This run uses the ASAP7 PDK with modified .lib files. The gates' delay, capacitance and power values were changed, so the results differ from those of the original ASAP7. The other PDK files (.lef, .gds, wire RC) are unchanged.

--- src/rtl/dmem_arbiter.sv ---
// dmem_arbiter: shares one single-port data memory between port A (CPU
// load/store) and port B (debug/DMA loader).
//
// Ports:
//   clkIn, resetIn               clock (rising edge), async active-low reset
//   A_*/B_* ReqIn, WriteIn,      requester command, held until its GntOut
//           AddrIn, DataIn
//   A_*/B_* GntOut               access performed this cycle (combinational)
//   A_*/B_* DataOut, ValidOut    registered read data, one-cycle valid pulse
//   Mem_AddrOut, Mem_DataOut,    memory address, write data and strobes,
//   Mem_ReadOut, Mem_WriteOut    all zero when no access is granted
//   Mem_DataIn                   combinational read data from the memory
//   BusyOut                      an owner is currently selected
module dmem_arbiter #(
    parameter int ADDR_W    = 32,
    parameter int DATA_W    = 32,
    parameter int MAX_BURST = 4
) (
    input  logic              clkIn,
    input  logic              resetIn,
    input  logic              A_ReqIn,
    input  logic              A_WriteIn,
    input  logic [ADDR_W-1:0] A_AddrIn,
    input  logic [DATA_W-1:0] A_DataIn,
    output logic              A_GntOut,
    output logic [DATA_W-1:0] A_DataOut,
    output logic              A_ValidOut,
    input  logic              B_ReqIn,
    input  logic              B_WriteIn,
    input  logic [ADDR_W-1:0] B_AddrIn,
    input  logic [DATA_W-1:0] B_DataIn,
    output logic              B_GntOut,
    output logic [DATA_W-1:0] B_DataOut,
    output logic              B_ValidOut,
    output logic [ADDR_W-1:0] Mem_AddrOut,
    output logic [DATA_W-1:0] Mem_DataOut,
    output logic              Mem_ReadOut,
    output logic              Mem_WriteOut,
    input  logic [DATA_W-1:0] Mem_DataIn,
    output logic              BusyOut
);

    localparam int CNT_W = $clog2(MAX_BURST + 1);
    localparam logic [CNT_W-1:0] CNT_MAX = CNT_W'(MAX_BURST);

    localparam logic [1:0] IDLE  = 2'd0;
    localparam logic [1:0] OWN_A = 2'd1;
    localparam logic [1:0] OWN_B = 2'd2;

    logic [1:0]       state;
    logic [1:0]       stateNext;
    logic [CNT_W-1:0] cnt;
    logic [CNT_W-1:0] cntNext;
    logic [CNT_W-1:0] cntInc;
    logic             lastServed;
    logic             lastServedNext;
    logic             grantA;
    logic             grantB;

    // lastServed: 1 = B was served last, 0 = A.
    // Gating with resetIn keeps the write strobe low from the instant
    // reset is asserted, independent of the state register's reset path.
    assign grantA = resetIn && (state == OWN_A) && A_ReqIn;
    assign grantB = resetIn && (state == OWN_B) && B_ReqIn;

    assign A_GntOut = grantA;
    assign B_GntOut = grantB;
    assign BusyOut  = (state != IDLE);

    always_comb begin
        Mem_AddrOut  = '0;
        Mem_DataOut  = '0;
        Mem_ReadOut  = 1'b0;
        Mem_WriteOut = 1'b0;
        if (grantA) begin
            Mem_AddrOut  = A_AddrIn;
            Mem_DataOut  = A_DataIn;
            Mem_ReadOut  = !A_WriteIn;
            Mem_WriteOut = A_WriteIn;
        end else if (grantB) begin
            Mem_AddrOut  = B_AddrIn;
            Mem_DataOut  = B_DataIn;
            Mem_ReadOut  = !B_WriteIn;
            Mem_WriteOut = B_WriteIn;
        end
    end

    assign cntInc = (cnt == CNT_MAX) ? cnt : cnt + CNT_W'(1);

    // The burst limit is judged on the post-grant count, so the owner
    // gets exactly MAX_BURST grants before a waiting peer takes over.
    always_comb begin
        stateNext      = state;
        cntNext        = cnt;
        lastServedNext = lastServed;
        case (state)
            IDLE: begin
                cntNext = '0;
                if (A_ReqIn && B_ReqIn) begin
                    stateNext = lastServed ? OWN_A : OWN_B;
                end else if (A_ReqIn) begin
                    stateNext = OWN_A;
                end else if (B_ReqIn) begin
                    stateNext = OWN_B;
                end
            end
            OWN_A: begin
                if (grantA) begin
                    cntNext        = cntInc;
                    lastServedNext = 1'b0;
                end
                if (B_ReqIn && (!A_ReqIn || cntInc >= CNT_MAX)) begin
                    stateNext = OWN_B;
                    cntNext   = '0;
                end else if (!A_ReqIn) begin
                    stateNext = IDLE;
                    cntNext   = '0;
                end
            end
            OWN_B: begin
                if (grantB) begin
                    cntNext        = cntInc;
                    lastServedNext = 1'b1;
                end
                if (A_ReqIn && (!B_ReqIn || cntInc >= CNT_MAX)) begin
                    stateNext = OWN_A;
                    cntNext   = '0;
                end else if (!B_ReqIn) begin
                    stateNext = IDLE;
                    cntNext   = '0;
                end
            end
            default: begin
                stateNext = IDLE;
                cntNext   = '0;
            end
        endcase
    end

    always_ff @(posedge clkIn or negedge resetIn) begin
        if (!resetIn) begin
            state      <= IDLE;
            cnt        <= '0;
            lastServed <= 1'b1;
            A_DataOut  <= '0;
            B_DataOut  <= '0;
            A_ValidOut <= 1'b0;
            B_ValidOut <= 1'b0;
        end else begin
            state      <= stateNext;
            cnt        <= cntNext;
            lastServed <= lastServedNext;
            A_ValidOut <= grantA && !A_WriteIn;
            B_ValidOut <= grantB && !B_WriteIn;
            if (grantA && !A_WriteIn) begin
                A_DataOut <= Mem_DataIn;
            end
            if (grantB && !B_WriteIn) begin
                B_DataOut <= Mem_DataIn;
            end
        end
    end

endmodule

--- config.mk ---
export PLATFORM = asap7
export DESIGN_NAME = dmem_arbiter
export DESIGN_NICKNAME = d
export VERILOG_FILES = /design/src/rtl/dmem_arbiter.sv
export SDC_FILE = /design/constraint.sdc
export NUM_CORES = 1
export LEC_CHECK = 0
export BUFFER_PORTS_ARGS = -buffer_cell BUFx2_ASAP7_75t_R
export CORE_MARGIN = 1.2
export CORE_UTILIZATION = 49
export CORNER = TC
export CTS_BUF_LIST = BUFx4_ASAP7_75t_R BUFx8_ASAP7_75t_R
export DETAILED_ROUTE_END_ITERATION = 8
export GPL_TIMING_DRIVEN = 0
export PLACE_DENSITY = 0.9
export REMOVE_ABC_BUFFERS = 1
export SETUP_SLACK_MARGIN = 15.0
export SLEW_MARGIN = 30
export SYNTH_ARGS = -nofsm -noshare
export SYNTH_HDL_FRONTEND = slang
export SYNTH_SLANG_ARGS = --single-unit
export TC_NLDM_LIB_FILES = /design/modified/asap7sc7p5t_AO_RVT_TT_nldm_211120.lib /design/modified/asap7sc7p5t_INVBUF_RVT_TT_nldm_220122.lib /design/modified/asap7sc7p5t_OA_RVT_TT_nldm_211120.lib /design/modified/asap7sc7p5t_SIMPLE_RVT_TT_nldm_211120.lib /design/modified/asap7sc7p5t_SEQ_RVT_TT_nldm_220123.lib
--- constraint.sdc ---
# times in ps, capacitances in fF
create_clock -name clkIn -period 530 [get_ports clkIn]
set_clock_uncertainty 20 [all_clocks]
set_input_delay 106 -clock clkIn [delete_from_list [all_inputs] [get_ports clkIn]]
set_output_delay 106 -clock clkIn [all_outputs]
set_load 1 [all_outputs]
--- asap7_excerpts/config.mk ---
# From asap7/config.mk (excerpt)
# The design's config.mk overrides what is set with ?=.
export DONT_USE_CELLS          = *x1p*_ASAP7* *xp*_ASAP7*
export DONT_USE_CELLS          += SDF* ICG*
export MIN_ROUTING_LAYER       ?= M2
export MIN_CLK_ROUTING_LAYER   ?= M4
export MAX_ROUTING_LAYER       ?= M7
--- asap7_excerpts/tech.lef ---
# From asap7/lef/asap7_tech_1x_201209.lef (excerpt)
LAYER M2
  TYPE ROUTING ;
  DIRECTION HORIZONTAL ;
  WIDTH 0.018 ;
  PITCH 0.045 0.036 ;
END M2
LAYER M3
  TYPE ROUTING ;
  DIRECTION VERTICAL ;
  PITCH 0.036 ;
  WIDTH 0.018 ;
END M3
LAYER M4
  TYPE ROUTING ;
  DIRECTION HORIZONTAL ;
  PITCH 0.048 ;
  WIDTH 0.024 ;
END M4
LAYER M5
  TYPE ROUTING ;
  DIRECTION VERTICAL ;
  PITCH 0.048 ;
  WIDTH 0.024 ;
END M5
LAYER M6
  TYPE ROUTING ;
  DIRECTION HORIZONTAL ;
  PITCH 0.064 ;
  WIDTH 0.032 ;
END M6
LAYER M7
  TYPE ROUTING ;
  DIRECTION VERTICAL ;
  PITCH 0.064 ;
  WIDTH 0.032 ;
  TYPE ROUTING ;
  DIRECTION VERTICAL ;
END M7
# From asap7/lef/asap7sc7p5t_28_R_1x_220121a.lef (excerpt)
SITE asap7sc7p5t
  CLASS CORE ;
  SIZE 0.054 BY 0.270 ;
END asap7sc7p5t
--- asap7_excerpts/setRC.tcl ---
# From asap7/setRC.tcl (excerpt)
# kohm/um and fF/um, for estimates until the routed wires are extracted.
set_layer_rc -layer M2 -resistance 4.62311E-02 -capacitance 1.84542E-01
set_layer_rc -layer M3 -resistance 3.63251E-02 -capacitance 1.53955E-01
set_layer_rc -layer M4 -resistance 2.03083E-02 -capacitance 1.89434E-01
set_layer_rc -layer M5 -resistance 1.93005E-02 -capacitance 1.71593E-01
set_layer_rc -layer M6 -resistance 1.18619E-02 -capacitance 1.76146E-01
set_layer_rc -layer M7 -resistance 1.25311E-02 -capacitance 1.47030E-01
set_wire_rc -signal -resistance 3.23151E-02 -capacitance 1.73323E-01
set_wire_rc -clock -resistance 5.13971E-02 -capacitance 1.44549E-01
--- asap7_excerpts/modified/cells.lib ---
/* modified .lib: these are not the original PDK's values */
/* An excerpt, not the whole library; the values are the modified ones that the flow read. Cells:
   for some kinds of gate, the type with the most total area after synthesis of the first run. Some
   cells of the worst setup path after synthesis of the first run are included. Some of that path's
   arcs have their delay table, with only the index points near the path's slews and loads. Where
   several tables fit an arc's edges, the slowest sets its delay; tables that set no delay on this
   path are left out. The other tables are samples, cut to their first index points. All files have
   the units and conditions of the first. Other cells, attributes and tables are omitted. */
/* /design/modified/asap7sc7p5t_AO_RVT_TT_nldm_211120.lib (modified) */
library (asap7sc7p5t_AO_RVT_TT_nldm_211120) {
  delay_model : table_lookup;
  capacitive_load_unit (1,ff);
  leakage_power_unit : "1pW";
  time_unit : "1ps";
  voltage_unit : "1V";
  input_threshold_pct_fall : 50;
  input_threshold_pct_rise : 50;
  nom_voltage : 0.7;
  output_threshold_pct_fall : 50;
  output_threshold_pct_rise : 50;
  slew_lower_threshold_pct_fall : 10;
  slew_lower_threshold_pct_rise : 10;
  slew_upper_threshold_pct_fall : 90;
  slew_upper_threshold_pct_rise : 90;
  lu_table_template (delay_template_7x7_x1) {
    variable_1 : input_net_transition;
    variable_2 : total_output_net_capacitance;
  }
  power_lut_template (power_template_7x7_x1) {
    variable_1 : input_transition_time;
    variable_2 : total_output_net_capacitance;
  }
  cell (AO22x1_ASAP7_75t_R) {
    area : 0.13122;
    leakage_power () {
      value : 70.192;
    }
    pin (Y) {
      direction : output;
      function : "(A1 * A2) + (B1 * B2)";
      timing () {
        related_pin : "A2";
        timing_sense : positive_unate;
        timing_type : combinational;
        when : "(A1 * !B1 * B2)";
        cell_rise (delay_template_7x7_x1) {
          index_1 ("10, 20, 40");
          index_2 ("0.72, 1.44");
          values ( \
            "20.4225, 23.6509", \
            "23.3552, 26.575", \
            "28.3036, 31.5694" \
          );
        }
      }
      internal_power () {
        related_pin : "B2";
        when : "(!A1 * !A2 * B1)";
        rise_power (power_template_7x7_x1) {
          index_1 ("5, 10");
          index_2 ("0.72, 1.44");
          values ( \
            "0.0767743, 0.0799207", \
            "0.0746808, 0.0775061" \
          );
        }
      }
    }
    pin (A1) {
      direction : input;
      capacitance : 0.481539;
      rise_capacitance : 0.481539;
      fall_capacitance : 0.480829;
    }
    pin (A2) {
      direction : input;
      capacitance : 0.527063;
      rise_capacitance : 0.521494;
      fall_capacitance : 0.527063;
    }
    pin (B1) {
      direction : input;
      capacitance : 0.512042;
      rise_capacitance : 0.512042;
      fall_capacitance : 0.50515;
    }
    pin (B2) {
      direction : input;
      capacitance : 0.54624;
      rise_capacitance : 0.54624;
      fall_capacitance : 0.545978;
    }
  }
}
/* /design/modified/asap7sc7p5t_INVBUF_RVT_TT_nldm_220122.lib (modified) */
library (asap7sc7p5t_INVBUF_RVT_TT_nldm_211120) {
  lu_table_template (delay_template_7x7_x1) {
    variable_1 : input_net_transition;
    variable_2 : total_output_net_capacitance;
  }
  cell (BUFx3_ASAP7_75t_R) {
    area : 0.08748;
    pin (Y) {
      direction : output;
      function : "A";
      timing () {
        related_pin : "A";
        timing_sense : positive_unate;
        timing_type : combinational;
        cell_rise (delay_template_7x7_x1) {
          index_1 ("10, 20, 40");
          index_2 ("2.88, 5.76, 11.52, 23.04");
          values ( \
            "12.677, 15.4192, 20.5443, 30.5293", \
            "14.8009, 17.5247, 22.5948, 32.5834", \
            "18.2448, 21.0142, 26.1482, 36.1262" \
          );
        }
      }
    }
    pin (A) {
      direction : input;
      capacitance : 0.90661;
      rise_capacitance : 0.90661;
      fall_capacitance : 0.906575;
    }
  }
  cell (BUFx4f_ASAP7_75t_R) {
    area : 0.11664;
    pin (Y) {
      direction : output;
      function : "A";
      timing () {
        related_pin : "A";
        timing_sense : positive_unate;
        timing_type : combinational;
        cell_rise (delay_template_7x7_x1) {
          index_1 ("5, 10, 20");
          index_2 ("2.88, 5.76");
          values ( \
            "10.6936, 12.8181", \
            "11.7914, 13.9534", \
            "13.9403, 16.0761" \
          );
        }
      }
    }
    pin (A) {
      direction : input;
      capacitance : 1.44603;
      rise_capacitance : 1.44603;
      fall_capacitance : 1.4454;
    }
  }
  cell (BUFx6f_ASAP7_75t_R) {
    area : 0.1458;
    leakage_power () {
      value : 335.603;
    }
    pin (Y) {
      direction : output;
      function : "A";
    }
    pin (A) {
      direction : input;
      capacitance : 1.73213;
      rise_capacitance : 1.73043;
      fall_capacitance : 1.73213;
    }
  }
  cell (INVx1_ASAP7_75t_R) {
    area : 0.04374;
    leakage_power () {
      value : 31.2069;
    }
    pin (Y) {
      direction : output;
      function : "!A";
      timing () {
        related_pin : "A";
        timing_sense : negative_unate;
        timing_type : combinational;
        cell_fall (delay_template_7x7_x1) {
          index_1 ("5, 10");
          index_2 ("0.72, 1.44, 2.88");
          values ( \
            "6.06523, 8.48018, 13.2089", \
            "7.79015, 10.2612, 14.9852" \
          );
        }
      }
    }
    pin (A) {
      direction : input;
      capacitance : 0.781109;
      rise_capacitance : 0.781109;
      fall_capacitance : 0.780755;
    }
  }
}
/* /design/modified/asap7sc7p5t_OA_RVT_TT_nldm_211120.lib (modified) */
library (asap7sc7p5t_OA_RVT_TT_nldm_211120) {
  lu_table_template (delay_template_7x7_x1) {
    variable_1 : input_net_transition;
    variable_2 : total_output_net_capacitance;
  }
  cell (OA21x2_ASAP7_75t_R) {
    area : 0.10206;
    leakage_power () {
      value : 104.915;
    }
    pin (Y) {
      direction : output;
      function : "(A1 * B) + (A2 * B)";
      timing () {
        related_pin : "A1";
        timing_sense : positive_unate;
        timing_type : combinational;
        cell_rise (delay_template_7x7_x1) {
          index_1 ("5, 10, 20");
          index_2 ("1.44, 2.88, 5.76");
          values ( \
            "12.6209, 14.8276, 18.6577", \
            "13.531, 15.7361, 19.5614", \
            "15.5117, 17.6834, 21.5154" \
          );
        }
      }
    }
    pin (A1) {
      direction : input;
      capacitance : 0.660074;
      rise_capacitance : 0.651103;
      fall_capacitance : 0.660074;
    }
    pin (A2) {
      direction : input;
      capacitance : 0.69602;
      rise_capacitance : 0.69487;
      fall_capacitance : 0.69602;
    }
    pin (B) {
      direction : input;
      capacitance : 0.681458;
      rise_capacitance : 0.681458;
      fall_capacitance : 0.672482;
    }
  }
}
/* /design/modified/asap7sc7p5t_SIMPLE_RVT_TT_nldm_211120.lib (modified) */
library (asap7sc7p5t_SIMPLE_RVT_TT_nldm_211120) {
  lu_table_template (delay_template_7x7_x1) {
    variable_1 : input_net_transition;
    variable_2 : total_output_net_capacitance;
  }
  power_lut_template (power_template_7x7_x1) {
    variable_1 : input_transition_time;
    variable_2 : total_output_net_capacitance;
  }
  cell (AND2x2_ASAP7_75t_R) {
    area : 0.08748;
    leakage_power () {
      value : 125.82;
    }
    pin (Y) {
      direction : output;
      function : "(A * B)";
      timing () {
        related_pin : "A";
        timing_sense : positive_unate;
        timing_type : combinational;
        cell_rise (delay_template_7x7_x1) {
          index_1 ("5, 10");
          index_2 ("1.44, 2.88, 5.76");
          values ( \
            "13.3427, 15.8031, 20.0777", \
            "14.1744, 16.6274, 20.9185" \
          );
        }
      }
      internal_power () {
        related_pin : "B";
        rise_power (power_template_7x7_x1) {
          index_1 ("5, 10");
          index_2 ("1.44, 2.88, 5.76");
          values ( \
            "0.18035, 0.188515, 0.196875", \
            "0.176866, 0.184942, 0.193494" \
          );
        }
      }
    }
    pin (A) {
      direction : input;
      capacitance : 0.594491;
      rise_capacitance : 0.594491;
      fall_capacitance : 0.578227;
    }
    pin (B) {
      direction : input;
      capacitance : 0.647376;
      rise_capacitance : 0.647011;
      fall_capacitance : 0.647376;
    }
  }
  cell (NAND2x1_ASAP7_75t_R) {
    area : 0.08748;
    leakage_power () {
      value : 101.271;
    }
    pin (Y) {
      direction : output;
      function : "(!A) + (!B)";
      timing () {
        related_pin : "A";
        timing_sense : negative_unate;
        timing_type : combinational;
        cell_rise (delay_template_7x7_x1) {
          index_1 ("5, 10");
          index_2 ("0.72, 1.44, 2.88");
          values ( \
            "8.71676, 11.2067, 16.0632", \
            "10.1577, 12.7294, 17.5696" \
          );
        }
      }
    }
    pin (A) {
      direction : input;
      capacitance : 1.19812;
      rise_capacitance : 1.19812;
      fall_capacitance : 1.1543;
    }
    pin (B) {
      direction : input;
      capacitance : 1.1983;
      rise_capacitance : 1.1965;
      fall_capacitance : 1.1983;
    }
  }
  cell (NOR2x1_ASAP7_75t_R) {
    area : 0.08748;
    leakage_power () {
      value : 69.7534;
    }
    pin (Y) {
      direction : output;
      function : "(!A * !B)";
      timing () {
        related_pin : "B";
        timing_sense : negative_unate;
        timing_type : combinational;
        cell_rise (delay_template_7x7_x1) {
          index_1 ("10, 20, 40");
          index_2 ("2.88, 5.76, 11.52");
          values ( \
            "12.8607, 20.7255, 36.4384", \
            "15.1361, 23.0277, 38.6888", \
            "19.5024, 27.6131, 43.3145" \
          );
        }
      }
    }
    pin (A) {
      direction : input;
      capacitance : 1.30177;
      rise_capacitance : 1.25287;
      fall_capacitance : 1.30177;
    }
    pin (B) {
      direction : input;
      capacitance : 1.32233;
      rise_capacitance : 1.32233;
      fall_capacitance : 1.31912;
    }
  }
  cell (OR2x2_ASAP7_75t_R) {
    area : 0.08748;
    leakage_power () {
      value : 154.692;
    }
    pin (Y) {
      direction : output;
      function : "(A) + (B)";
    }
    pin (A) {
      direction : input;
      capacitance : 0.663799;
      rise_capacitance : 0.64905;
      fall_capacitance : 0.663799;
    }
    pin (B) {
      direction : input;
      capacitance : 0.682201;
      rise_capacitance : 0.682201;
      fall_capacitance : 0.680622;
    }
  }
  cell (OR3x1_ASAP7_75t_R) {
    area : 0.08748;
    pin (Y) {
      direction : output;
      function : "(A) + (B) + (C)";
      timing () {
        related_pin : "C";
        timing_sense : positive_unate;
        timing_type : combinational;
        cell_fall (delay_template_7x7_x1) {
          index_1 ("10, 20");
          index_2 ("1.44, 2.88");
          values ( \
            "21.236, 25.1037", \
            "22.5903, 26.4419" \
          );
        }
      }
    }
    pin (A) {
      direction : input;
      capacitance : 0.774877;
      rise_capacitance : 0.774877;
      fall_capacitance : 0.77213;
    }
    pin (B) {
      direction : input;
      capacitance : 0.724511;
      rise_capacitance : 0.709683;
      fall_capacitance : 0.724511;
    }
    pin (C) {
      direction : input;
      capacitance : 0.724886;
      rise_capacitance : 0.708675;
      fall_capacitance : 0.724886;
    }
  }
  cell (TIEHIx1_ASAP7_75t_R) {
    area : 0.04374;
    leakage_power () {
      value : 0.666393;
    }
    pin (H) {
      direction : output;
      function : "1";
    }
  }
  cell (XNOR2x2_ASAP7_75t_R) {
    area : 0.16038;
    leakage_power () {
      value : 182.133;
    }
    pin (Y) {
      direction : output;
      function : "(A * B) + (!A * !B)";
      timing () {
        related_pin : "A";
        timing_sense : positive_unate;
        timing_type : combinational;
        when : "B";
        cell_rise (delay_template_7x7_x1) {
          index_1 ("5, 10");
          index_2 ("1.44, 2.88");
          values ( \
            "15.4174, 18.0193", \
            "16.2303, 18.8319" \
          );
        }
      }
    }
    pin (A) {
      direction : input;
      capacitance : 0.924022;
      rise_capacitance : 0.919973;
      fall_capacitance : 0.924022;
    }
    pin (B) {
      direction : input;
      capacitance : 0.893331;
      rise_capacitance : 0.893331;
      fall_capacitance : 0.793982;
    }
  }
}
/* /design/modified/asap7sc7p5t_SEQ_RVT_TT_nldm_220123.lib (modified) */
library (asap7sc7p5t_SEQ_RVT_TT_nldm_220123) {
  lu_table_template (delay_template_7x7) {
    variable_1 : input_net_transition;
    variable_2 : total_output_net_capacitance;
  }
  power_lut_template (passive_power_template_7x1) {
    variable_1 : input_transition_time;
  }
  cell (DFFASRHQNx1_ASAP7_75t_R) {
    area : 0.37908;
    leakage_power () {
      value : 170.247;
    }
    pin (QN) {
      direction : output;
      function : "IQN";
      timing () {
        related_pin : "CLK";
        timing_sense : non_unate;
        timing_type : rising_edge;
        cell_rise (delay_template_7x7) {
          index_1 ("5, 10, 20");
          index_2 ("0.72, 1.44, 2.88");
          values ( \
            "52.8246, 58.1668, 66.9516", \
            "54.601, 59.9415, 68.7323", \
            "58.0571, 63.4153, 72.1967" \
          );
        }
      }
    }
    pin (CLK) {
      direction : input;
      capacitance : 0.439754;
      rise_capacitance : 0.439754;
      fall_capacitance : 0.438041;
      internal_power () {
        when : "(!D * !RESETN * !SETN * !QN)";
        rise_power (passive_power_template_7x1) {
          index_1 ("5, 10, 20");
          values ( \
            "0.218951, 0.216569, 0.212567" \
          );
        }
      }
    }
    pin (D) {
      direction : input;
      capacitance : 0.533595;
      rise_capacitance : 0.533595;
      fall_capacitance : 0.530817;
    }
    pin (RESETN) {
      direction : input;
      capacitance : 0.7028;
      rise_capacitance : 0.7028;
      fall_capacitance : 0.700458;
    }
    pin (SETN) {
      direction : input;
      capacitance : 1.02548;
      rise_capacitance : 1.02338;
      fall_capacitance : 1.02548;
    }
    ff (IQN,IQNN) {
      clear : "!SETN";
      clocked_on : "CLK";
      next_state : "!D";
      preset : "!RESETN";
    }
  }
}
The following results are with the modified .lib, not the original.
Use of the excerpt's cells after synthesis of the first run
Instances and area
  DFFASRHQNx1: number 72, area 27.294 um^2
  AO22x1: number 63, area 8.267 um^2
  AND2x2: number 65, area 5.686 um^2
  INVx1: number 72, area 3.149 um^2
  BUFx6f: number 7, area 1.021 um^2
  BUFx3: number 6, area 0.525 um^2
  OA21x2: number 4, area 0.408 um^2
  BUFx4f: number 3, area 0.350 um^2
  NAND2x1: number 3, area 0.262 um^2
  OR2x2: number 3, area 0.262 um^2
  NOR2x1: number 2, area 0.175 um^2
  OR3x1: number 2, area 0.175 um^2
  XNOR2x2: number 1, area 0.160 um^2
  TIEHIx1: number 1, area 0.044 um^2
  other types (19): number 101, area 9.900 um^2
  all cells: number 405, area 57.678 um^2

Cell delays on the worst setup path before layout of the first run
OpenSTA, ideal clock, no wires.
Launch
  path type: input-to-output
  arrival at the input port: 106.0 ps
Arcs
  INVx1: arc A -> Y, transitions rise -> fall, slew at the input 0.0 ps, load capacitance 1.92 fF, cell delay 8.3 ps
  OR3x1: arc C -> Y, transitions fall -> fall, slew at the input 14.2 ps, load capacitance 2.64 fF, cell delay 25.0 ps
  NOR2x1: arc B -> Y, transitions fall -> rise, slew at the input 16.1 ps, load capacitance 3.21 fF, cell delay 15.2 ps
  BUFx3: arc A -> Y, transitions rise -> rise, slew at the input 22.9 ps, load capacitance 7.99 fF, cell delay 20.0 ps
  BUFx4f: arc A -> Y, transitions rise -> rise, slew at the input 17.9 ps, load capacitance 5.60 fF, cell delay 15.5 ps
  AO22x1: arc A2 -> Y, transitions rise -> rise, slew at the input 10.7 ps, load capacitance 1.00 fF, cell delay 21.9 ps
End of the path
  data arrival time: 211.8 ps
  required time: 404.0 ps
  setup slack: 192.2 ps

The following results are with the modified .lib, not the original.
==> summary.md, run 1 <==
| Metric | Value |
|---|---|
| Syn Area/Cell | `0.142 sq um` |
| Fin crit share | `0.841` |
| Final nets | `931` |
| #FFs+latches synth | `72` |
| Slew at the pin closest to its max-slew limit | `154 ps` |
| M4 GRT Util | `0.0918` |
| Peak Freq | `2240 MHz` |
| CTS tree | `built` |
| Dpl ws | `36.6 ps` |
| M3 Track Usage GR | `0.227` |
| Clock insertion delay at the later pin of the skew report | `42 ps` |
| Post-layout min period | `about 450 ps` |
| DR pass1 iterations | `4` |
| CP Class | `input port to primary output` |
| Area growth, synth to finish | `46.9%` |
| Post-synthesis cell type count | `33` |
| TritonCTS buffer count | `9` |
| Clk pin slew, worst setup/hold paths | `~17 ps` |
| Critical path, cell by cell | `BUFx2 > BUFx12f > AND4x2 > AO22x1 > BUFx2` |
| Routed len/inst | `2.21 microns` |
| CORE AREA | `114 sq um` |
| Die Height | `13.2 microns` |
| Final slew viol count | `0` |
| Outcome | `finished, final reports clean` |
| Leakage | `47.7 nW` |
| Worst reg-to-reg path cell count | `4` |
| DRC viols | `0` |
| Initial Util | `0.507` |
| Final Hold Viols | `0` |
| Total die area | `176 sq um` |
| Arr. time, crit path | `320 ps` |
| Gpl congestion | `around 0.61` |
| DRT M2 WL | `547 microns` |
| Worst Path Max Fanout | `between 60 and 70` |
| CTS sink count | `72` |
| Layout Utilization | `0.745` |
| Peak VDD IR | `4.14 mV` |
| Grt total ovfl | `0` |
| Final worst slack | `84.4 ps` |
| Max_cap viols | `0` |
| Normalized max-slew margin | `0.518` |
| RSZ-0062 raised after global routing | `false` |
| Worst setup SP type | `input port` |
| Critical Path RT | `404 ps` |
| Largest net degree at the start of global routing | `79` |
| Final setup vio count | `0` |
| CTS Root Cell | `BUFx4` |
| HPWL Detailed | `1530 microns` |
| Synth warn | `1` |
| Power per cell area | `between 6000 and 7000 mW/mm^2` |
| Largest delay share family, worst path | `simple AND/OR/NAND/NOR gates` |
| TNS Setup | `0 ps` |
| Slowest-stage cell, CP | `AND4x2` |
| Setup Buffers After CTS | `0` |
| FP Rows | `39` |
| Final ANT Viol Nets | `0` |
| Inserted Diodes | `0` |
| Post-Synthesis Cells | `~410` |
| Syn Std Cell Area | `about 58 sq um` |
| Crit path top cell by count | `BUFx2` |
| H-Tree Depth | `3` |
| R2r endpoint | `B_DataOut[12]$_DFFE_PN0P_` |
| Vias in the first global route | `5348` |
| Gr usage total | `0.126` |
| Vias | `approximately 5400` |
| Routed length on M4 | `338 microns` |
| PortBufs | `300` |
| Reg2reg setup slack | `170 ps` |
| M3 wire len | `about 820 microns` |
| Vias per Instance | `6.36` |
| Slowest Stage Delay on Critical Path | `80 ps` |
| Hold crit path type | `input port to asynchronous set/reset pin` |
| PostCTS Resize Cnt | `0` |
| IO Pins | `about 300` |
| Starting DRC count in detailed routing | `80` |
| Buf/Inv on CP | `3` |
| Reg-to-Reg Start | `state[0]$_DFFE_PN0P_` |
| GRT M2 Usage | `0.239` |
| CTS Hold Bufs | `0` |
| Die W | `13.2 microns` |
| First-pass GRT wire length | `2810 microns` |
| Post-Route WL | `around 1900 microns` |
| Crit end category | `primary output` |
| Share of cells above drive strength 1 | `0.570` |
| Sequential-to-total area share from yosys stat | `0.473` |
| Max clock buf depth | `2` |
| Busiest grt layer | `M2` |
| Fill cell count | `558` |
[power breakdown]
group,internal [mW],switching [mW]
logic,0.131,0.124
registers,0.173,0.0212
clock network,0.0361,0.0617
[per-stage QoR]
stage	instances	power [mW]	hold WS, ps	area, sq um
after detailed placement	830	0.451	45.3	82.5
after global routing	848	0.570	38.4	84.7
final	848	0.547	38.7	84.7
after CTS	846	0.549	44.8	84.2
after global placement	827	0.445	46.0	82.0
after floorplan	449	0.353	41.9	57.9
[logic make-up after synthesis]
| family | after synthesis | synth area share |
|---|---|---|
| compound gates | 143 | 0.281 |
| xor+xnor | 2 | 0.00556 |
| simple gates | 84 | 0.130 |
| other cells | 1 | 0.000758 |
| buf+inv | 103 | 0.110 |
| flops | 72 | 0.473 |
[worst max-delay path by stage]
stage            start               to  slack, ps  depth (start not counted)
6_report       resetIn  Mem_DataOut[21]         84                          5
5_1_grt        resetIn  Mem_DataOut[21]         76                          5
4_1_cts        resetIn  Mem_DataOut[21]         36                          4
2_1_floorplan  A_ReqIn   Mem_AddrOut[0]        108                          4
3_3_place_gp   resetIn  Mem_DataOut[21]        -32                          5
3_5_place_dp   resetIn  Mem_DataOut[21]         37                          4
[Yosys cell counts (all sizes together)]
master | n | area [sq um]
OR3 | 2 | 0.175
AOI21 | 2 | 0.233
INV | 76 | 3.47
TIEHI | 1 | 0.0437
DFFASRHQN | 72 | 27.3
NOR2 | 2 | 0.175
OA211 | 2 | 0.233
XOR2 | 1 | 0.160
OR4 | 1 | 0.117
AO22 | 65 | 8.56
OA21 | 4 | 0.408
OR5 | 1 | 0.131
OAI21 | 2 | 0.233
AND2 | 65 | 5.69
OAI22 | 1 | 0.146
AND4 | 2 | 0.233
AO21 | 66 | 6.23
OA22 | 1 | 0.146
NAND2 | 3 | 0.262
AND3 | 5 | 0.437
XNOR2 | 1 | 0.160
OR2 | 3 | 0.262
BUF | 27 | 2.89
[cells in the final DEF (no fill, tap or decap), types with 3 or more instances in the layout]
cell type	netlist	final
AND3x1	5	5
AO22x1	63	63
OA21x2	4	4
BUFx4	0	10
AO21x2	31	31
AND2x2	65	65
INVx1	72	72
OR2x2	3	3
INVx4	1	3
NAND2x1	3	3
DFFASRHQNx1	72	72
BUFx2	10	300
AO21x1	35	35
BUFx6f	7	3
TIEHIx1	1	72
[cell type report]
| cell class | instances | area, sq um | share of cell area |
|---|---|---|---|
| Tap cell | 78 | 2.27 | 0.0268 |
| Clock inverter | 4 | 0.350 | 0.00413 |
| Multi-Input combinational cell | 229 | 24.0 | 0.283 |
| Sequential cell | 72 | 27.3 | 0.322 |
| Timing Repair Buffer | 305 | 22.8 | 0.269 |
| Inverter | 76 | 3.47 | 0.0410 |
| Tie cell | 72 | 3.15 | 0.0372 |
| Clock buffer | 12 | 1.37 | 0.0162 |
[per-layer routing]
layer,share of wire,vias to the layer above
M7,0,-
M6,0,0
M5,0.091,2
M4,0.18,162
M3,0.44,531
M2,0.29,2705
M1,-,1990
[registers in the layout, indices dropped and copies added (netlist names)]
signal      flops
A_DataOut      32
B_DataOut      32
cnt             3
state           2
A_ValidOut      1
B_ValidOut      1
lastServed      1
Power figures use the tool's default switching activity.
==> run 2: changes to the inputs <==
--- a/config.mk
+++ b/config.mk
@@ -7,12 +7,12 @@
 export LEC_CHECK = 0
 export BUFFER_PORTS_ARGS = -buffer_cell BUFx2_ASAP7_75t_R
 export CORE_MARGIN = 1.2
-export CORE_UTILIZATION = 49
+export CORE_UTILIZATION = 41
 export CORNER = TC
 export CTS_BUF_LIST = BUFx4_ASAP7_75t_R BUFx8_ASAP7_75t_R
 export DETAILED_ROUTE_END_ITERATION = 8
 export GPL_TIMING_DRIVEN = 0
-export PLACE_DENSITY = 0.9
+export PLACE_DENSITY = 0.8
 export REMOVE_ABC_BUFFERS = 1
 export SETUP_SLACK_MARGIN = 15.0
 export SLEW_MARGIN = 30
==> constraint.sdc (replaced) <==
# times in ps, capacitances in fF
create_clock -name clkIn -period 390 [get_ports clkIn]
set_clock_uncertainty 20 [all_clocks]
set_input_delay 78 -clock clkIn [delete_from_list [all_inputs] [get_ports clkIn]]
set_output_delay 78 -clock clkIn [all_outputs]
set_load 1 [all_outputs]
The following results are with the modified .lib, not the original.
==> run 2 against run 1 <==
Effect of this change: die area rose by 16%; sequential share of layout area fell by 0.36 points; count of clock-buffer cells in the layout did not move; core utilization fell by 12 points; critical path type unchanged; largest power group unchanged; non-clock buffer count rose by 9; hold slack got worse by 37 ps; final cell count rose by 2.4%; via count rose by 3.3%; register-to-register slack got worse by 96 ps; cell area rose by 1.1%.
==> summary.md, run 2 (synthesis gave the netlist of run 1 again) <==
| Metric | Value |
|---|---|
| Arr. time, crit path | `265 ps (-55 ps)` |
| TritonCTS buffer count | `9 (unchanged)` |
| Peak Freq | `2760 MHz` |
| RSZ-0062 raised after global routing | `false` |
| Pwr Total | `732 uW (+34%)` |
| Share of total power in combinational logic | `0.483 (+0.016)` |
| Clock insertion delay at the later pin of the skew report | `41 ps (about the same)` |
| H-Tree Depth | `3 (unchanged)` |
| Switching Share | `0.371 (-0.00719)` |
| Slowest-stage cell, CP | `AO22x1` |
| Outcome | `finished, final reports clean` |
| Largest net degree at the start of global routing | `80 (+1.3%)` |
| Critical path, cell by cell | `BUFx6f > INVx6 > NOR2x2 > BUFx6f > BUFx6f > BUFx6f > AO22x1 > BUFx2` |
| TNS Setup | `0 ps (unchanged)` |
| DR pass1 iterations | `4 (unchanged)` |
| Die W | `14.3 microns (+7.6%)` |
| Final ANT Viol Nets | `0 (unchanged)` |
| CTS Root Cell | `BUFx4` |
| Fill cell count | `724 (+30%)` |
| Crit path top cell by count | `BUFx6f` |
| Clk pin slew, worst setup/hold paths | `14 ps (-2 ps)` |
| DRC viols | `0 (unchanged)` |
| Worst Path Max Fanout | `79 (+18%)` |
| Register area | `27.3 sq um (unchanged)` |
| Leakage | `48.3 nW (+1.1%)` |
| Area growth, synth to finish | `48.5%` |
| Die Height | `14.3 microns (+7.6%)` |
| Max_cap viols | `0 (unchanged)` |
| Final setup vio count | `0 (unchanged)` |
| Hold crit path type | `input port to asynchronous set/reset pin` |
| Normalized max-slew margin | `0.582 (+0.0639)` |
| IO Pins | `301 (unchanged)` |
| Post-layout min period | `around 360 ps` |
| P_int | `461 uW (+35%)` |
| Dpl ws | `-57.5 ps (-94.1 ps)` |
| Post-Route WL | `1950 microns (+3.9%)` |
| Slowest Stage Delay on Critical Path | `27 ps (-53 ps)` |
| Fin crit share | `0.931` |
| FP Rows | `43 (+10%)` |
| Most frequent cells in the layout | `BUFx2 (299), INVx1 (75), DFFASRHQNx1 (72), TIEHIx1 (72), AND2x2 (65)` |
| Routed len/inst | `2.25 microns (+1.5%)` |
| Sequential Power Share | `0.357 (+0.003)` |
| Grt total ovfl | `0 (unchanged)` |
| Share of cells above drive strength 1 | `0.572 (+0.00148)` |
| Total die area | `203 sq um (+16%)` |
| Switching Power | `272 uW (+31%)` |
| Most common cell after layout, fill and taps aside | `BUFx2` |
| Slew at the pin closest to its max-slew limit | `134 ps (-20.5 ps)` |
| Starting DRC count in detailed routing | `51 (-36%)` |
| Buf/Inv on CP | `6 (+3)` |
| Vias per Instance | `6.41 (+0.90%)` |
| Vias | `5567 (+3.3%)` |
| PortBufs | `300 (unchanged)` |
| Power per cell area | `8550 mW/mm^2 (+32%)` |
| Final nets | `943 (+1.3%)` |
| Vias in the first global route | `5487 (+2.6%)` |
| Gr usage total | `0.113 (-0.0130)` |
| Initial Util | `0.422 (-0.0852)` |
| HPWL Detailed | `1500 microns (-1.6%)` |
| First-pass GRT wire length | `2930 microns (+4.2%)` |
| Max clock buf depth | `2 (unchanged)` |
| Critical Path RT | `292 ps (-112 ps)` |
| CTS Hold Bufs | `0 (unchanged)` |
| Worst setup SP type | `input port` |
| Peak VDD IR | `2.58 mV (-38%)` |
| Final Hold Viols | `0 (unchanged)` |
| CORE AREA | `137 sq um (+20%)` |
| Area of the multi-input gates | `24.4 sq um (+1.6%)` |
| CTS tree | `built` |
| CTS sink count | `72 (unchanged)` |
| Gpl congestion | `0.647 (+5.3%)` |
| Inserted Diodes | `0 (unchanged)` |
| CP Class | `input port to primary output` |
| Clk pwr share | `0.160 (-0.019)` |
| Largest delay share family, worst path | `buffers and inverters` |
| Final slew viol count | `0 (unchanged)` |
| Crit end category | `primary output` |
| Final worst slack | `27.0 ps (-57.4 ps)` |
| Leading registers by flop count | `A_DataOut: 32 flops, B_DataOut: 32 flops, cnt: 3 flops` |
==> run 2: timing repair <==
action                     4_1_cts  5_1_grt
pin swaps                        1        1
setup endpoints to repair      132       47
resized for setup                5        4
setup buffers                    5        6
gates cloned                     2        1
==> run 2: final cells by class <==
| cell class | count | area share |
|---|---|---|
| clock buffer | 12 | 0.0151 |
| multi-input combinational | 232 | 0.285 |
| timing repair buffer | 314 | 0.272 |
| clock inverter | 4 | 0.00238 |
| tap | 86 | 0.0293 |
| tie | 72 | 0.0368 |
| inverter | 76 | 0.0408 |
| sequential | 72 | 0.319 |
==> run 2: worst paths after layout <==
check,cells past startpoint,slack (ps),startpoint,end
max in group asynchronous,1,262,resetIn,lastServed$_DFFE_PN1P_
setup / recovery,8,27,resetIn,Mem_DataOut[16]
setup reg to reg,6,74,state[0]$_DFFE_PN0P_,B_DataOut[8]$_DFFE_PN0P_
hold / removal,1,2,resetIn,A_DataOut[15]$_DFFE_PN0P_
min in group clkIn,2,30,Mem_DataIn[0],B_DataOut[0]$_DFFE_PN0P_
hold reg to reg,1,46,lastServed$_DFFE_PN1P_,lastServed$_DFFE_PN1P_
==> run 2: power by group through the flow <==
stage / clock, mW / sequential, mW / combinational [mW]
final: 0.117 / 0.261 / 0.354
after global routing: 0.127 / 0.265 / 0.373
after CTS: 0.119 / 0.262 / 0.354
after detailed placement: 0 / 0.267 / 0.345
after global placement: 0 / 0.267 / 0.340
after floorplan: 0 / 0.264 / 0.215
==> run 2: per-layer routing <==
layer	global-route usage	vias to the layer above	routed length (microns)
M1	-	2024	-
M2	0.209	2850	606
M3	0.213	546	866
M4	0.0824	147	337
M5	0.0540	0	139
M6	0	0	0
M7	0	-	0
==> run 2: through the flow <==
| stage | util | std cells | area, sq um | hold slack [ps] |
|---|---|---|---|---|
| after floorplan | - | 449 | 57.9 | 30.5 |
| after global placement | 0.602 | 835 | 82.3 | 45.0 |
| after detailed placement | 0.605 | 838 | 82.7 | 45.1 |
| after CTS | 0.622 | 861 | 85.0 | 22.6 |
| after global routing | 0.627 | 868 | 85.7 | 4.88 |
| final | 0.627 | 868 | 85.7 | 2.03 |
==> run 3: changes to the inputs <==
--- a/config.mk
+++ b/config.mk
@@ -7,12 +7,13 @@
 export LEC_CHECK = 0
 export BUFFER_PORTS_ARGS = -buffer_cell BUFx2_ASAP7_75t_R
 export CORE_MARGIN = 1.2
-export CORE_UTILIZATION = 41
+export CORE_UTILIZATION = 45
 export CORNER = TC
-export CTS_BUF_LIST = BUFx4_ASAP7_75t_R BUFx8_ASAP7_75t_R
+export CTS_BUF_LIST = BUFx8_ASAP7_75t_R
 export DETAILED_ROUTE_END_ITERATION = 8
 export GPL_TIMING_DRIVEN = 0
-export PLACE_DENSITY = 0.8
+export HOLD_SLACK_MARGIN = 15.0
+export PLACE_DENSITY = 0.84
 export REMOVE_ABC_BUFFERS = 1
 export SETUP_SLACK_MARGIN = 15.0
 export SLEW_MARGIN = 30
==> constraint.sdc (replaced) <==
# times in ps, capacitances in fF
create_clock -name clkIn -period 380 [get_ports clkIn]
set_clock_uncertainty 20 [all_clocks]
set_input_delay 76 -clock clkIn [delete_from_list [all_inputs] [get_ports clkIn]]
set_output_delay 76 -clock clkIn [all_outputs]
set_load 1 [all_outputs]
The following results are with the modified .lib, not the original.
==> run 3 against run 2 <==
Effect of this change: register-to-register slack got worse by 25 ps; setup slack got worse by 14 ps; core utilization rose by 6.5 points; wire length rose by 1.4%; combinational power rose by 3%; first-iteration DRC count rose by 110%; non-clock buffer count fell by 1; die area fell by 7.4%; via count fell by 0.63%; sequential power rose by 3%; final cell count fell by 0.69%; count of clock-buffer cells in the layout fell by 1; critical endpoint is now Mem_AddrOut[9]; largest cell class unchanged; highest routed layer unchanged.
==> summary.md, run 3 (synthesis gave the netlist of run 1 again) <==
| Metric | Value |
|---|---|
| Vias | `5532 (-0.63%)` |
| Crit path top cell by count | `BUFx6f` |
| Setup crit start | `resetIn` |
| CTS sink count | `72 (unchanged)` |
| Most common cell after layout, fill and taps aside | `BUFx2` |
| Outcome | `finished, final reports clean` |
| CP Depth | `8 (unchanged)` |
| Final worst slack | `13.2 ps (-13.8 ps)` |
| Dpl ws | `-57.1 ps (+0.442 ps)` |
| Peak VDD IR | `6.05 mV (+130%)` |
| DR pass1 iterations | `3 (-1)` |
| M3 wire len | `885 microns (+2.2%)` |
| Fin crit share | `0.965` |
| HPWL Detailed | `1550 microns (+2.8%)` |
| FP Rows | `41 (-4.7%)` |
| Area growth, synth to finish | `49.1%` |
| CORE AREA | `124 sq um (-9.0%)` |
| Initial Util | `0.464 (+0.0419)` |
| Critical path, cell by cell | `BUFx8 > INVx5 > NOR2x1 > BUFx6f > BUFx6f > BUFx6f > AO22x1 > BUFx2` |
| CTS tree | `built` |
| Power per cell area | `9200 mW/mm^2 (+7.6%)` |
| Post-Route WL | `1980 microns (+1.4%)` |
| Grt total ovfl | `0 (unchanged)` |
| Clk pin slew, worst setup/hold paths | `9 ps (-5 ps)` |
| Die W | `13.7 microns (-3.8%)` |
| Final nets | `941 (-0.21%)` |
| Worst Hold Slack | `17.8 ps (+15.8 ps)` |
| Fill cell count | `600 (-17%)` |
| H-Tree Depth | `3 (unchanged)` |
| Gr usage total | `0.124 (+0.0111)` |
| Worst setup SP type | `input port` |
| Final ANT Viol Nets | `0 (unchanged)` |
| Normalized max-slew margin | `0.592 (+0.00999)` |
| RSZ-0062 raised after global routing | `true` |
| CTS Hold Bufs | `0 (unchanged)` |
| Slowest-stage cell, CP | `AO22x1` |
| Buf/Inv on CP | `6 (unchanged)` |
| Max clock buf depth | `2 (unchanged)` |
| Final slew viol count | `0 (unchanged)` |
| Leakage | `49.1 nW (+1.7%)` |
| Starting DRC count in detailed routing | `107 (+110%)` |
| Total die area | `188 sq um (-7.4%)` |
| First-pass GRT wire length | `2930 microns (unchanged)` |
| Pwr Total | `791 uW (+8.0%)` |
| CP Class | `input port to primary output` |
| Critical Path RT | `284 ps (-8 ps)` |
| Largest delay share family, worst path | `buffers and inverters` |
| Routed length on M4 | `337 microns (unchanged)` |
| Die Height | `13.7 microns (-3.8%)` |
| Vias in the first global route | `5421 (-1.2%)` |
| DRC viols | `0 (unchanged)` |
| Gpl congestion | `0.637 (-1.5%)` |
| PortBufs | `300 (unchanged)` |
| Arr. time, crit path | `271 ps (+6 ps)` |
| IO Pins | `301 (unchanged)` |
| Reg2reg setup slack | `49 ps (-25 ps)` |
| Worst Setup EP | `Mem_AddrOut[9]` |
| Routed len/inst | `2.29 microns (+2.1%)` |
| Crit end category | `primary output` |
| Share of cells above drive strength 1 | `0.572 (about the same)` |
| Post-layout min period | `approximately 370 ps` |
| Clock insertion delay at the later pin of the skew report | `36 ps (-5 ps)` |
| DRT M2 WL | `584 microns (-3.6%)` |
| Largest net degree at the start of global routing | `80 (unchanged)` |
| Most frequent cells in the layout | `BUFx2 (300), INVx1 (74), DFFASRHQNx1 (72), TIEHIx1 (72), AND2x2 (65)` |
| Final Hold Viols | `0 (unchanged)` |
| Peak Freq | `approximately 2700 MHz` |
| Slowest Stage Delay on Critical Path | `29 ps (+2 ps)` |
| Hold crit path type | `input port to asynchronous set/reset pin` |
| Max_cap viols | `0 (unchanged)` |
| TritonCTS buffer count | `9 (unchanged)` |
| Reg-to-Reg Start | `state[0]$_DFFE_PN0P_` |
| Final setup vio count | `0 (unchanged)` |
| R2r endpoint | `B_DataOut[8]$_DFFE_PN0P_` |
| Worst Path Max Fanout | `79 (unchanged)` |
| Vias per Instance | `6.42 (about the same)` |
| Inserted Diodes | `0 (unchanged)` |
| Leading registers by flop count | `A_DataOut: 32 flops, B_DataOut: 32 flops, cnt: 3 flops` |
| CTS Root Cell | `BUFx8` |
| Worst reg-to-reg path cell count | `6 (unchanged)` |
| Slew at the pin closest to its max-slew limit | `131 ps (-3.20 ps)` |
==> run 3: changes by cell type in the layout (fill, tap and decap cells not counted), sizes merged <==
cell / change
BUF: -2
INV: +1
OR4: -1
==> run 3: timing repair <==
item	in CTS	in global routing
pin swaps	2	1
gates cloned	2	1
resized for setup	5	3
setup endpoints to repair	133	30
hold endpoints to repair	0	0
setup buffers	6	3
==> run 3: worst min path at each step <==
| stage | end | start | depth (start not counted) | slack (ps) |
|---|---|---|---|---|
| 3_5_place_dp | lastServed$_DFFE_PN1P_ | lastServed$_DFFE_PN1P_ | 1 | 46 |
| 3_3_place_gp | lastServed$_DFFE_PN1P_ | lastServed$_DFFE_PN1P_ | 1 | 46 |
| 5_1_grt | A_DataOut[10]$_DFFE_PN0P_ | resetIn | 1 | 19 |
| 4_1_cts | A_DataOut[10]$_DFFE_PN0P_ | resetIn | 1 | 20 |
| 2_1_floorplan | lastServed$_DFFE_PN1P_ | resetIn | 0 | 29 |
| 6_report | A_DataOut[10]$_DFFE_PN0P_ | resetIn | 1 | 18 |
==> run 3: metrics by stage <==
stage	area [sq um]	util	std cells	setup TNS (ps)
3_5_place_dp	82.6	0.664	834	-6360
3_3_place_gp	82.2	0.661	831	-10504
5_1_grt	86.0	0.692	862	0
4_1_cts	85.6	0.689	858	0
2_1_floorplan	57.9	-	449	-346
6_report	86.0	0.692	862	0
==> run 3: routing by layer <==
metal / share of wire / vias to the layer above / global-route usage
M7: 0 / - / 0
M5: 0.086 / 0 / 0.0667
M3: 0.45 / 577 / 0.233
M1: - / 2017 / -
M2: 0.30 / 2782 / 0.219
M6: 0 / 0 / 0
M4: 0.17 / 156 / 0.0979
==> run 3: area by class of cell <==
cell class | count | area, sq um | share of cell area
Clock buffer | 11 | 1.92 | 0.0224
Clock inverter | 5 | 0.292 | 0.00339
Inverter | 76 | 3.48 | 0.0405
Multi-Input combinational cell | 231 | 24.2 | 0.282
Sequential cell | 72 | 27.3 | 0.317
Tap cell | 82 | 2.39 | 0.0278
Tie cell | 72 | 3.15 | 0.0366
Timing Repair Buffer | 313 | 23.3 | 0.271
==> run 3: power breakdown <==
part | switching [mW] | internal (mW) | total, mW
clock network | 0.0838 | 0.0731 | 0.157
registers | 0.0271 | 0.242 | 0.269
logic | 0.179 | 0.186 | 0.365
